--- src/rtl/rtc_burst_if.sv ---
// Burst controller for a multiplexed-address/data RTC bus: each element runs
// an address phase, a fixed gap, then a read or write data strobe.
module rtc_burst_if #(
  parameter int DW        = 8,
  parameter int ADDR_CYC  = 5,
  parameter int GAP_CYC   = 8,
  parameter int DATA_CYC  = 5,
  parameter int MAX_BURST = 8,
  localparam int IW = $clog2(MAX_BURST),
  localparam int LW = IW + 1
) (
  input  logic          clock,
  input  logic          reset,
  input  logic          start,
  input  logic          op,
  input  logic [DW-1:0] base_addr,
  input  logic [LW-1:0] burst_len,
  input  logic          wbuf_we,
  input  logic [IW-1:0] wbuf_idx,
  input  logic [DW-1:0] wbuf_data,
  input  logic [IW-1:0] rbuf_idx,
  output logic [DW-1:0] rbuf_data,
  input  logic [DW-1:0] bus_in,
  output logic [DW-1:0] bus_out,
  output logic          bus_oe,
  output logic          ad,
  output logic          cs,
  output logic          wr,
  output logic          rd,
  output logic          busy,
  output logic          done,
  output logic          ready,
  output logic          err
);

  localparam int CW = $clog2(ADDR_CYC + GAP_CYC + DATA_CYC + 1);

  localparam logic [3:0] S_IDLE  = 4'd0,  S_A_ALE = 4'd1,  S_A_CS  = 4'd2,
                         S_A_DRV = 4'd3,  S_A_WRH = 4'd4,  S_A_CSH = 4'd5,
                         S_A_ADH = 4'd6,  S_GAP   = 4'd7,  S_D_CS  = 4'd8,
                         S_D_STB = 4'd9,  S_D_END = 4'd10, S_DONE  = 4'd11;

  logic [3:0]    state_q, state_d;
  logic [CW-1:0] cnt_q, cnt_d;
  logic [IW-1:0] idx_q, idx_d;
  logic [DW-1:0] addr_q, addr_d;
  logic [LW-1:0] len_q, len_d;
  logic          op_q, op_d;

  logic          ad_q, cs_q, wr_q, rd_q, oe_q, busy_q, done_q, ready_q, err_q;
  logic          ad_d, cs_d, wr_d, rd_d, oe_d, busy_d, done_d, ready_d, err_d;
  logic [DW-1:0] bus_out_q, bus_out_d;

  logic [DW-1:0] wbuf_mem [MAX_BURST];
  logic [DW-1:0] rbuf_mem [MAX_BURST];

  logic len_ok, last_elem, accept, drv_addr, strobe, strobe_last;

  assign len_ok      = (burst_len != '0) && (burst_len <= LW'(MAX_BURST));
  assign last_elem   = (LW'(idx_q) + LW'(1)) == len_q;
  assign strobe_last = (state_q == S_D_STB) && (cnt_q == CW'(DATA_CYC - 1));

  // NOTE: every signal assigned here gets a default first, so no path can infer a latch.
  always_comb begin
    state_d = state_q;
    cnt_d   = cnt_q;
    idx_d   = idx_q;
    addr_d  = addr_q;
    len_d   = len_q;
    op_d    = op_q;
    accept  = 1'b0;
    case (state_q)
      S_IDLE: if (start && len_ok) begin
        accept  = 1'b1;
        state_d = S_A_ALE;
        op_d    = op;
        addr_d  = base_addr;
        len_d   = burst_len;
        idx_d   = '0;
        cnt_d   = '0;
      end
      S_A_ALE: state_d = S_A_CS;
      S_A_CS:  state_d = S_A_DRV;
      S_A_DRV: if (cnt_q == CW'(ADDR_CYC - 1)) begin
        cnt_d   = '0;
        state_d = S_A_WRH;
      end else cnt_d = cnt_q + CW'(1);
      S_A_WRH: state_d = S_A_CSH;
      S_A_CSH: state_d = S_A_ADH;
      S_A_ADH: state_d = S_GAP;
      S_GAP: if (cnt_q == CW'(GAP_CYC - 1)) begin
        cnt_d   = '0;
        state_d = S_D_CS;
      end else cnt_d = cnt_q + CW'(1);
      S_D_CS:  state_d = S_D_STB;
      S_D_STB: if (strobe_last) begin
        cnt_d   = '0;
        state_d = S_D_END;
      end else cnt_d = cnt_q + CW'(1);
      S_D_END: if (last_elem) state_d = S_DONE;
      else begin
        idx_d   = idx_q + IW'(1);
        addr_d  = addr_q + DW'(1);
        state_d = S_A_ALE;
      end
      S_DONE:  state_d = S_IDLE;
      default: state_d = S_IDLE;
    endcase
  end

  // Outputs are decoded from the next state so the registered pins line up with state_q.
  always_comb begin
    drv_addr = (state_d == S_A_DRV);
    strobe   = (state_d == S_D_STB);
    ad_d     = !(state_d inside {S_A_ALE, S_A_CS, S_A_DRV, S_A_WRH, S_A_CSH});
    cs_d     = !(state_d inside {S_A_CS, S_A_DRV, S_A_WRH, S_D_CS, S_D_STB});
    wr_d     = !(drv_addr || (strobe && op_d));
    rd_d     = !(strobe && !op_d);
    oe_d     = !wr_d;
    if (drv_addr)
      bus_out_d = addr_q;
    else if (strobe && op_d)
      // Write data is latched on entry to the strobe, so a mid-strobe host write waits a burst.
      bus_out_d = (state_q == S_D_STB) ? bus_out_q : wbuf_mem[idx_q];
    else
      bus_out_d = '1;
    busy_d  = (state_d != S_IDLE) && (state_d != S_DONE);
    done_d  = (state_d == S_DONE);
    ready_d = done_d ? 1'b1 : (accept ? 1'b0 : ready_q);
    err_d   = start && !accept;
  end

  // NOTE: sequential state uses non-blocking assignments only.
  always_ff @(posedge clock) begin
    if (reset) begin
      state_q   <= S_IDLE;
      cnt_q     <= '0;
      idx_q     <= '0;
      addr_q    <= '0;
      len_q     <= '0;
      op_q      <= 1'b0;
      ad_q      <= 1'b1;
      cs_q      <= 1'b1;
      wr_q      <= 1'b1;
      rd_q      <= 1'b1;
      oe_q      <= 1'b0;
      bus_out_q <= '1;
      busy_q    <= 1'b0;
      done_q    <= 1'b0;
      ready_q   <= 1'b0;
      err_q     <= 1'b0;
    end else begin
      state_q   <= state_d;
      cnt_q     <= cnt_d;
      idx_q     <= idx_d;
      addr_q    <= addr_d;
      len_q     <= len_d;
      op_q      <= op_d;
      ad_q      <= ad_d;
      cs_q      <= cs_d;
      wr_q      <= wr_d;
      rd_q      <= rd_d;
      oe_q      <= oe_d;
      bus_out_q <= bus_out_d;
      busy_q    <= busy_d;
      done_q    <= done_d;
      ready_q   <= ready_d;
      err_q     <= err_d;
    end
  end

  // NOTE: buffer memories are deliberately not reset; reset only blocks writes that cycle.
  always_ff @(posedge clock) begin
    if (!reset) begin
      if (wbuf_we) wbuf_mem[wbuf_idx] <= wbuf_data;
      if (strobe_last && !op_q) rbuf_mem[idx_q] <= bus_in;
    end
  end

  assign rbuf_data = rbuf_mem[rbuf_idx];
  assign bus_out   = bus_out_q;
  assign bus_oe    = oe_q;
  assign ad        = ad_q;
  assign cs        = cs_q;
  assign wr        = wr_q;
  assign rd        = rd_q;
  assign busy      = busy_q;
  assign done      = done_q;
  assign ready     = ready_q;
  assign err       = err_q;

endmodule

--- config.mk ---
export PLATFORM = asap7
export DESIGN_NAME = rtc_burst_if
export DESIGN_NICKNAME = d
export VERILOG_FILES = /design/src/rtl/rtc_burst_if.sv
export SDC_FILE = /design/constraint.sdc
export NUM_CORES = 1
export LEC_CHECK = 0
export ABC_AREA = 0
export BUFFER_PORTS_ARGS = -buffer_cell BUFx2_ASAP7_75t_R
export CORE_MARGIN = 1
export CORE_UTILIZATION = 50
export CORNER = TC
export CTS_CLUSTER_DIAMETER = 20
export DETAILED_ROUTE_END_ITERATION = 8
export PLACE_DENSITY = 0.7
export SKIP_CTS_REPAIR_TIMING = 1
export SLEW_MARGIN = 20
export SYNTH_ARGS = -nofsm -noshare
export SYNTH_HDL_FRONTEND = slang
export SYNTH_SLANG_ARGS = --single-unit
--- constraint.sdc ---
# times in ps, capacitances in fF
create_clock -name clock -period 900 [get_ports clock]
set_input_delay 180 -clock clock [delete_from_list [all_inputs] [get_ports clock]]
set_output_delay 180 -clock clock [all_outputs]
set_load 5 [all_outputs]
==> flow_metrics.py, run 1 <==
metrics = {
    "cts": {
        "numCtsBuffers": 17,
        "clock_latency_ps": 85,
        "root_buffer": "BUFx4",
        "ctsHtreeMaxLevel": 4,
        "cts.sinks": 173,
        "clk_path_buf_depth": 2,
        "clkSlewWorstSetupHoldPaths_ps": 19,
        "cts_tree": "done",
    },
    "routing": {
        "vias_per_cell": 7.342,
        "route.m3.wl_mm": 1.086,
        "wl_per_cell_um": 2.026,
        "totalWireLength_mm": 2.283,
        "ant_nets": 0,
        "vias": 8274,
        "wl_m4_um": 164,
        "drt-m2-wl_um": 972,
        "first_pass_iters": 6,
        "drc": 0,
        "drtIter0Drc": 224,
    },
    "worst_hold_path": {
        "min_from": "wbuf_mem[1][5]$_DFFE_PP_",
        "hold_depth": 2,
        "hold_path.class": "register to register",
        "hold_path_end": "wbuf_mem[1][5]$_DFFE_PP_",
    },
    "synth": {
        "avgSynthCellArea_um2": 0.1258,
        "synth_area_leader_cell": "DFFHQNx1",
        "ys.flop_type": "DFFHQNx1",
        "async_flop_share_pct": 0,
        "syn_nets": 1024,
        "synth_area_leaders": "DFFHQNx1, NAND2x1, OA21x2, OA211x2, AO21x1",
        "synth_most_common_cell": "NAND2x1",
        "synth_cell_types": 41,
        "ys_warn_count": 1,
        "synth_cells": 985,
        "syn-cell-area_um2": 123.9,
        "ys_seq_elements": 173,
        "synth_seq_area_share_pct": 40.70,
        "yosysTopAreaCellShare_pct": 40.70,
        "synthTopCellsByCount": "NAND2x1, DFFHQNx1, OA21x2",
    },
    "layout": {
        "antennaDiodeCount": 0,
        "regArea_um2": 50.46,
        "fillCellCount": 1309,
        "multiInputGateArea_um2": 63.12,
        "area_growth_pct": 7.293,
        "final_util_pct": 54.04,
        "drive_gt1_share_pct": 35.41,
        "nNetsFinal": 1037,
    },
    "place": {
        "place_ws_ps": 252.6,
        "dp.final_hpwl_mm": 1.573,
        "portBuffers": 63,
        "gp_congestion": 0.5694,
    },
    "critical_path": {
        "cp_data_required_time_ps": 720,
        "max_stage_delay_ps": 85,
        "path_class": "primary input to output port",
        "reg2reg_depth": 7,
        "cp-end-kind": "output port",
        "start_kind": "primary input",
        "crit_buf_inv": 3,
        "crit_chain": "BUFx2, INVx1, OA211x2, OR3x1, OA21x2, BUFx2",
        "cpMaxStageDelayCell": "INVx1",
        "reg2reg_from": "state_q[3]$_SDFF_PP0_",
        "r2r_end": "bus_out[4]$_SDFFE_PP1P_",
        "r2r_setup_slack_ps": 476,
        "crit_family": "buffers and inverters",
        "critPathArrivalTime_ps": 466,
        "critPathMaxFanout": 33,
        "crit_path_frequent_cell": "BUFx2",
    },
    "floorplanning": {
        "start_util_pct": 50.37,
        "die_h_um": 17.74,
        "boundaryPins": 64,
        "die_area_um2": 314.9,
        "core_um2": 246.1,
        "rows": 58,
        "die_w_um": 17.74,
    },
    "timing": {
        "slew_viol_final": 0,
        "worst_slack_ps": 253.7,
        "rsz0062_at_grt": "no",
        "finalSetupTns_ps": 0,
        "max-slew-margin-rel_pct": 34.34,
        "hold_slack_ps": 65.07,
        "fin_worst_skew_ps": 5.457,
        "min_period_ps": 646.3,
        "finalCritPeriodShare_pct": 71.81,
        "worst-slew-pin-transition_ps": 210.1,
        "setup_violations": 0,
        "fmax_mhz": 1547,
        "hold_violations": 0,
    },
    "outcome": {
        "outcome": "completed",
    },
    "job": {
        "drv_cap": 0,
    },
    "power_and_ir_drop": {
        "p_leak_nw": 121.9,
        "peakVddDrop_mv": 1.451,
        "power_density_nw_per_um2": 4625,
    },
    "global_route": {
        "grt_pass1_wl_mm": 3.673,
        "gr-usage-all-layers_pct": 8.843,
        "grt_pass1_vias": 7357,
        "grt-ovfl-total": 0,
        "grt_max_degree": 50,
    },
}
[cell usage in the layout (no fill, tap or decap), types with 21 or more instances in the layout]
cell type  count
NAND2x1      176
DFFHQNx1     172
OA21x2       140
INVx1         99
BUFx2         65
OA211x2       62
AO21x1        58
OR3x1         38
AND2x2        25
OR2x2         21
OAI21x1       21
NOR2x1        21
[worst register-to-register path: cells and delay by family (launching register included)]
family                 cells  stage delay, ps
AO/OA/AOI/OAI              3              86
flip-flops                 1              87
buffers and inverters      1              31
AND/OR/NAND/NOR            3             207
[stage by stage]
step,instances,area [µm²],power [W]
floorplan,985,123.9,0.0003738
global placement,1095,126.2,0.0003863
detailed placement,1095,126.2,0.0003865
CTS,1127,133.0,0.0006169
global route,1127,133.0,0.0006295
finish,1127,133.0,0.0006151
[state kept, by name (all words and copies together) (netlist names), 3 cells and up, named ones only]
name,cells
wbuf_mem,64
len_q,4
idx_q,3
cnt_q,5
addr_q,8
state_q,4
rbuf_mem,64
bus_out,8
[worst max-delay path by stage]
| stage | endpoint | slack (ps) | cells after the start | start |
|---|---|---|---|---|
| 4_1_cts | rbuf_data[0] | 253 | 6 | rbuf_idx[0] |
| 3_5_place_dp | rbuf_data[0] | 253 | 6 | rbuf_idx[0] |
| 6_report | rbuf_data[3] | 254 | 6 | rbuf_idx[0] |
| 2_1_floorplan | rbuf_data[5] | 395 | 5 | rbuf_idx[0] |
| 3_3_place_gp | rbuf_data[3] | 255 | 6 | rbuf_idx[0] |
| 5_1_grt | rbuf_data[0] | 237 | 6 | rbuf_idx[0] |
[cell families after synthesis]
| logic type | Yosys count | synth area share (%) |
|---|---|---|
| DFF | 173 | 40.70 |
| buffers and inverters | 172 | 8.375 |
| xor gates and xnor gates | 5 | 0.6470 |
| AOI/OAI and AO/OA | 315 | 27.07 |
| and+or+nand+nor | 320 | 23.21 |
[routing by layer]
metal / vias up / global-route usage [%] / share of wire, %
M7: - / 0 / 0
M6: 0 / 0 / 0
M5: 0 / 2.295 / 2.6
M4: 61 / 2.171 / 7.2
M3: 353 / 17.05 / 48
M2: 4516 / 21.76 / 43
M1: 3344 / - / -
[report_power, final]
part | switching, W | internal, W | total, W
logic | 0.0000417 | 0.0000574 | 0.0000992
registers | 0.0000167 | 0.000263 | 0.000280
clock network | 0.0000906 | 0.000146 | 0.000236
total | 0.000149 | 0.000466 | 0.000615
[cell type report]
cell class	instances	share of cell area [%]
timing repair buffer	63	3.454
clock inverter	6	0.6030
tap	116	2.544
multi-input combinational	640	47.46
inverter	103	3.465
clock buffer	26	4.528
sequential	173	37.95
(Power assumes the default switching activity.)
==> inputs of run 2 (changes only) <==
--- a/config.mk
+++ b/config.mk
@@ -12,7 +12,7 @@
 export CORNER = TC
 export CTS_CLUSTER_DIAMETER = 20
 export DETAILED_ROUTE_END_ITERATION = 8
-export PLACE_DENSITY = 0.7
+export PLACE_DENSITY = 0.72
 export SKIP_CTS_REPAIR_TIMING = 1
 export SLEW_MARGIN = 20
 export SYNTH_ARGS = -nofsm -noshare
==> constraint.sdc (replaced) <==
# times in ps, capacitances in fF
create_clock -name clock -period 540 [get_ports clock]
set_input_delay 108 -clock clock [delete_from_list [all_inputs] [get_ports clock]]
set_output_delay 108 -clock clock [all_outputs]
set_load 5 [all_outputs]
==> flow_metrics.py, run 2 (synthesized netlist as in run 1, its figures left out) <==
metrics = {
    "floorplanning": {
        "die_w_um": 17.74,
        "rows": 58,
        "boundaryPins": 64,
        "start_util_pct": 50.37,
        "core_um2": 246.1,
        "die_area_um2": 314.9,
        "die_h_um": 17.74,
    },
    "timing": {
        "min_period_ps": 439.6,
        "fmax_mhz": 2275,
        "max-slew-margin-rel_pct": 38.48,
        "finalCritPeriodShare_pct": 81.40,
        "setup_violations": 0,
        "fin_worst_skew_ps": 6.598,
        "worst_slack_ps": 100.4,
        "finalSetupTns_ps": 0,
        "rsz0062_at_grt": "no",
        "hold_violations": 0,
        "slew_viol_final": 0,
        "hold_slack_ps": 42.04,
        "worst-slew-pin-transition_ps": 196.8,
    },
    "layout": {
        "final_common_cell": "NAND2x1",
        "final_cells": 1132,
        "antennaDiodeCount": 0,
        "biggestRegsByFlops": "rbuf_mem: 64 flops, wbuf_mem: 64 flops",
        "fillCellCount": 1296,
        "nNetsFinal": 1042,
        "area_growth_pct": 7.752,
        "final_cell_mix": "NAND2x1, DFFHQNx1, OA21x2",
        "regArea_um2": 50.46,
        "drive_gt1_share_pct": 35.73,
        "multiInputGateArea_um2": 63.12,
    },
    "critical_path": {
        "reg2reg_depth": 7,
        "reg2reg_from": "state_q[2]$_SDFF_PP0_",
        "cpMaxStageDelayCell": "OA211x2",
        "cp_data_required_time_ps": 432,
        "path_class": "primary input to output port",
        "max_stage_delay_ps": 53,
        "cp-end-kind": "output port",
        "crit_path_frequent_cell": "BUFx2",
        "start_kind": "primary input",
        "crit_family": "buffers and inverters",
        "critPathArrivalTime_ps": 332,
        "crit_chain": "BUFx2, INVx1, OA211x2, AO21x1, OA21x2, BUFx2",
        "r2r_setup_slack_ps": 152,
        "crit_cells": 6,
        "crit_buf_inv": 3,
        "critPathMaxFanout": 20,
    },
    "place": {
        "portBuffers": 63,
        "gp_congestion": 0.5735,
        "place_ws_ps": 105.4,
        "place_inst": 1100,
        "dp.final_hpwl_mm": 1.542,
    },
    "routing": {
        "vias_per_cell": 7.239,
        "route.m3.wl_mm": 1.092,
        "ant_nets": 0,
        "totalWireLength_mm": 2.264,
        "vias": 8194,
        "drt-m2-wl_um": 970,
        "drc": 0,
        "wl_per_cell_um": 2.000,
        "wl_m4_um": 150,
        "first_pass_iters": 4,
        "drtIter0Drc": 273,
    },
    "job": {
        "drv_cap": 0,
    },
    "global_route": {
        "grt_pass1_vias": 7361,
        "gr-usage-all-layers_pct": 8.639,
        "grt-ovfl-total": 0,
        "grt_pass1_wl_mm": 3.594,
        "grt_max_degree": 49,
    },
    "worst_hold_path": {
        "hold_depth": 2,
        "min_from": "start",
        "hold_path_end": "err$_SDFF_PP0_",
        "hold_path.class": "primary input to register",
    },
    "cts": {
        "numCtsBuffers": 17,
        "clk_path_buf_depth": 2,
        "clkSlewWorstSetupHoldPaths_ps": 18,
        "clock_latency_ps": 88,
        "cts_tree": "done",
        "ctsHtreeMaxLevel": 4,
        "root_buffer": "BUFx4",
        "cts.sinks": 173,
    },
    "power_and_ir_drop": {
        "power_w": 0.0009603,
        "peakVddDrop_mv": 2.559,
        "p_leak_nw": 120.4,
        "power_density_nw_per_um2": 7190,
    },
    "outcome": {
        "outcome": "completed",
    },
}
-- run 2: cell count changes in the layout (fill, tap and decap cells not counted), sizes merged --
cell	previous run	this run
INV	108	109
BUF	89	86
CKINVDC	1	8
-- run 2: cell type report --
type / count / share of cell area (%)
clock buffers: 18 / 2.675
clock inverters: 14 / 2.489
inverters: 103 / 3.450
multi-input cells: 640 / 47.26
flip-flops and latches: 173 / 37.78
well taps: 116 / 2.533
repair buffers: 68 / 3.810
-- run 2: how the worst max path moves through the flow --
stage / slack, ps / end / startpoint
floorplan: 158 / register / burst_len[2]
global placement: 106 / rbuf_data[6] / rbuf_idx[1]
detailed placement: 105 / rbuf_data[3] / rbuf_idx[1]
CTS: 105 / rbuf_data[3] / rbuf_idx[1]
global route: 96 / rbuf_data[0] / rbuf_idx[1]
finish: 100 / rbuf_data[3] / rbuf_idx[1]
-- run 2: metrics by stage --
stage	util [%]	instance area [µm²]
after floorplan	-	123.9
after global placement	51.47	126.7
after detailed placement	51.47	126.7
after CTS	54.27	133.6
after global routing	54.27	133.6
final	54.27	133.6
-- run 2: per-layer routing --
layer	up-vias	GRT usage, %	share of wire [%]
M7	-	0	0
M2	4446	20.97	43
M4	58	2.208	6.6
M6	0	0	0
M3	336	16.92	48
M1	3354	-	-
M5	0	2.092	2.2
-- run 2: worst reg2reg max path, stage delays in order, from the launching register on --
cell	delay, ps
DFFHQNx1	83
NAND3x1	42
NOR3x1	31
AO32x1	46
OR2x2	30
OR4x1	69
AO21x1	34
AO33x2	44
-- run 2: power by group --
| part | switching (W) | total (W) | internal [W] |
|---|---|---|---|
| Combinational | 0.0000708 | 0.000167 | 0.0000962 |
| Clock | 0.000171 | 0.000328 | 0.000157 |
| Sequential | 0.0000279 | 0.000465 | 0.000437 |
==> inputs of run 3 (changes only) <==
--- a/config.mk
+++ b/config.mk
@@ -12,7 +12,7 @@
 export CORNER = TC
 export CTS_CLUSTER_DIAMETER = 20
 export DETAILED_ROUTE_END_ITERATION = 8
-export PLACE_DENSITY = 0.72
+export PLACE_DENSITY = 0.7
 export SKIP_CTS_REPAIR_TIMING = 1
 export SLEW_MARGIN = 20
 export SYNTH_ARGS = -nofsm -noshare
==> constraint.sdc (replaced) <==
# times in ps, capacitances in fF
create_clock -name clock -period 416 [get_ports clock]
set_input_delay 83.2 -clock clock [delete_from_list [all_inputs] [get_ports clock]]
set_output_delay 83.2 -clock clock [all_outputs]
set_load 5 [all_outputs]
==> flow_metrics.py, run 3 (synthesized netlist as in run 1, its figures left out) <==
metrics = {
    "outcome": {
        "outcome": "completed",
    },
    "routing": {
        "vias_per_cell": 7.224,
        "first_pass_iters": 4,
        "ant_nets": 0,
        "drtIter0Drc": 246,
        "drc": 0,
        "wl_per_cell_um": 1.997,
        "vias": 8293,
        "totalWireLength_mm": 2.293,
    },
    "global_route": {
        "grt_pass1_wl_mm": 3.665,
        "grt-ovfl-total": 0,
        "grt_max_degree": 42,
        "gr-usage-all-layers_pct": 8.858,
        "grt_pass1_vias": 7370,
    },
    "cts": {
        "cts.sinks": 173,
        "ctsHtreeMaxLevel": 4,
        "root_buffer": "BUFx4",
        "cts_tree": "done",
        "numCtsBuffers": 17,
        "clock_latency_ps": 87,
        "clk_path_buf_depth": 2,
        "clkSlewWorstSetupHoldPaths_ps": 19,
    },
    "layout": {
        "area_growth_pct": 8.140,
        "nNetsFinal": 1058,
        "drive_gt1_share_pct": 36.72,
        "antennaDiodeCount": 0,
        "final_cell_mix": "NAND2x1, DFFHQNx1, OA21x2",
        "biggestRegsByFlops": "rbuf_mem: 64 flops, wbuf_mem: 64 flops",
        "final_common_cell": "NAND2x1",
    },
    "timing": {
        "min_period_ps": 382.0,
        "setup_violations": 0,
        "hold_violations": 0,
        "worst-slew-pin-transition_ps": 155.9,
        "max-slew-margin-rel_pct": 51.27,
        "fmax_mhz": 2618,
        "finalCritPeriodShare_pct": 91.83,
        "slew_viol_final": 0,
        "finalSetupTns_ps": 0,
        "fin_worst_skew_ps": 6.516,
        "hold_slack_ps": 16.26,
        "rsz0062_at_grt": "no",
    },
    "power_and_ir_drop": {
        "internal-power_w": 0.0009184,
        "p_sw_w": 0.0003338,
        "p_leak_nw": 123.5,
        "seq_power_share_pct": 48.2,
        "power_frac_comb_pct": 17.4,
        "swShare_pct": 26.65,
        "power_density_nw_per_um2": 9344,
        "pwr-share-clk_pct": 34.3,
        "peakVddDrop_mv": 3.629,
    },
    "worst_hold_path": {
        "hold_path.class": "primary input to register",
    },
    "floorplanning": {
        "die_h_um": 17.74,
        "die_w_um": 17.74,
        "core_um2": 246.1,
        "rows": 58,
        "die_area_um2": 314.9,
        "start_util_pct": 50.37,
        "boundaryPins": 64,
    },
    "critical_path": {
        "critPathArrivalTime_ps": 459,
        "start_kind": "register",
        "path_class": "register to register",
        "r2r_setup_slack_ps": 34,
        "cp_data_required_time_ps": 493,
        "critPathMaxFanout": 10,
        "cp-end-kind": "register",
    },
    "place": {
        "gp_congestion": 0.5733,
        "dp.final_hpwl_mm": 1.579,
        "portBuffers": 63,
    },
    "job": {
        "drv_cap": 0,
    },
}
## run 3: changes by cell type in the layout (fill, tap and decap cells not counted), moves of 2 or more
cell	change
BUFx3	+16
CKINVDCx5p33	-4
INVx5	+3
BUFx2	+2
INVx8	-2
## run 3: stage by stage
step	std cells	total power, W	util, %	setup WS (ps)	area (µm²)
after floorplan	985	0.0008085	-	59.10	123.9
after global placement	1116	0.0008386	52.04	40.16	128.1
after detailed placement	1116	0.0008397	52.04	37.87	128.1
after CTS	1148	0.001258	54.47	36.72	134.0
after global routing	1148	0.001284	54.47	21.07	134.0
final	1148	0.001252	54.47	33.98	134.0
## run 3: path summary, 6_finish.rpt
path / from / end / cells after the start
worst max-delay path: state_q[2]$_SDFF_PP0_ / register / 7
worst min-delay path: start / err$_SDFF_PP0_ / 2
worst max register to register: state_q[2]$_SDFF_PP0_ / register / 7
worst min register to register: wbuf_mem[5][0]$_DFFE_PP_ / wbuf_mem[5][0]$_DFFE_PP_ / 2
## run 3: critical path: stages (launching register included)
cell      delay (ps)
DFFHQNx1          85
NAND3x1           41
NOR3x1            30
AO32x1            44
OR2x2             28
OR4x1             66
AO21x1            32
AO33x2            43
## run 3: layer usage
metal  track usage [%]  routed length, µm  up-vias
M1                   -                  -     3386
M2               22.21                982     4494
M3               16.95               1096      361
M4               2.257                169       52
M5               1.915                 45        0
M6                   0                  0        0
M7                   0                  0        -
## run 3: power by group through the flow
stage,combinational [W],clock (W),sequential [W]
3_5_place_dp,0.000218,0,0.000621
5_1_grt,0.000229,0.000448,0.000606
4_1_cts,0.000219,0.000435,0.000605
3_3_place_gp,0.000217,0,0.000621
2_1_floorplan,0.000191,0,0.000617
6_report,0.000218,0.000430,0.000604
## run 3: layout make-up
| cell class | instances | area [µm²] |
|---|---|---|
| clock buffers | 21 | 4.155 |
| flip-flops and latches | 173 | 50.46 |
| clock inverters | 11 | 1.823 |
| repair buffers | 84 | 6.488 |
| well taps | 116 | 3.383 |
| fillers | 1324 | 112.0 |
| multi-input cells | 640 | 63.12 |
| inverters | 103 | 4.607 |
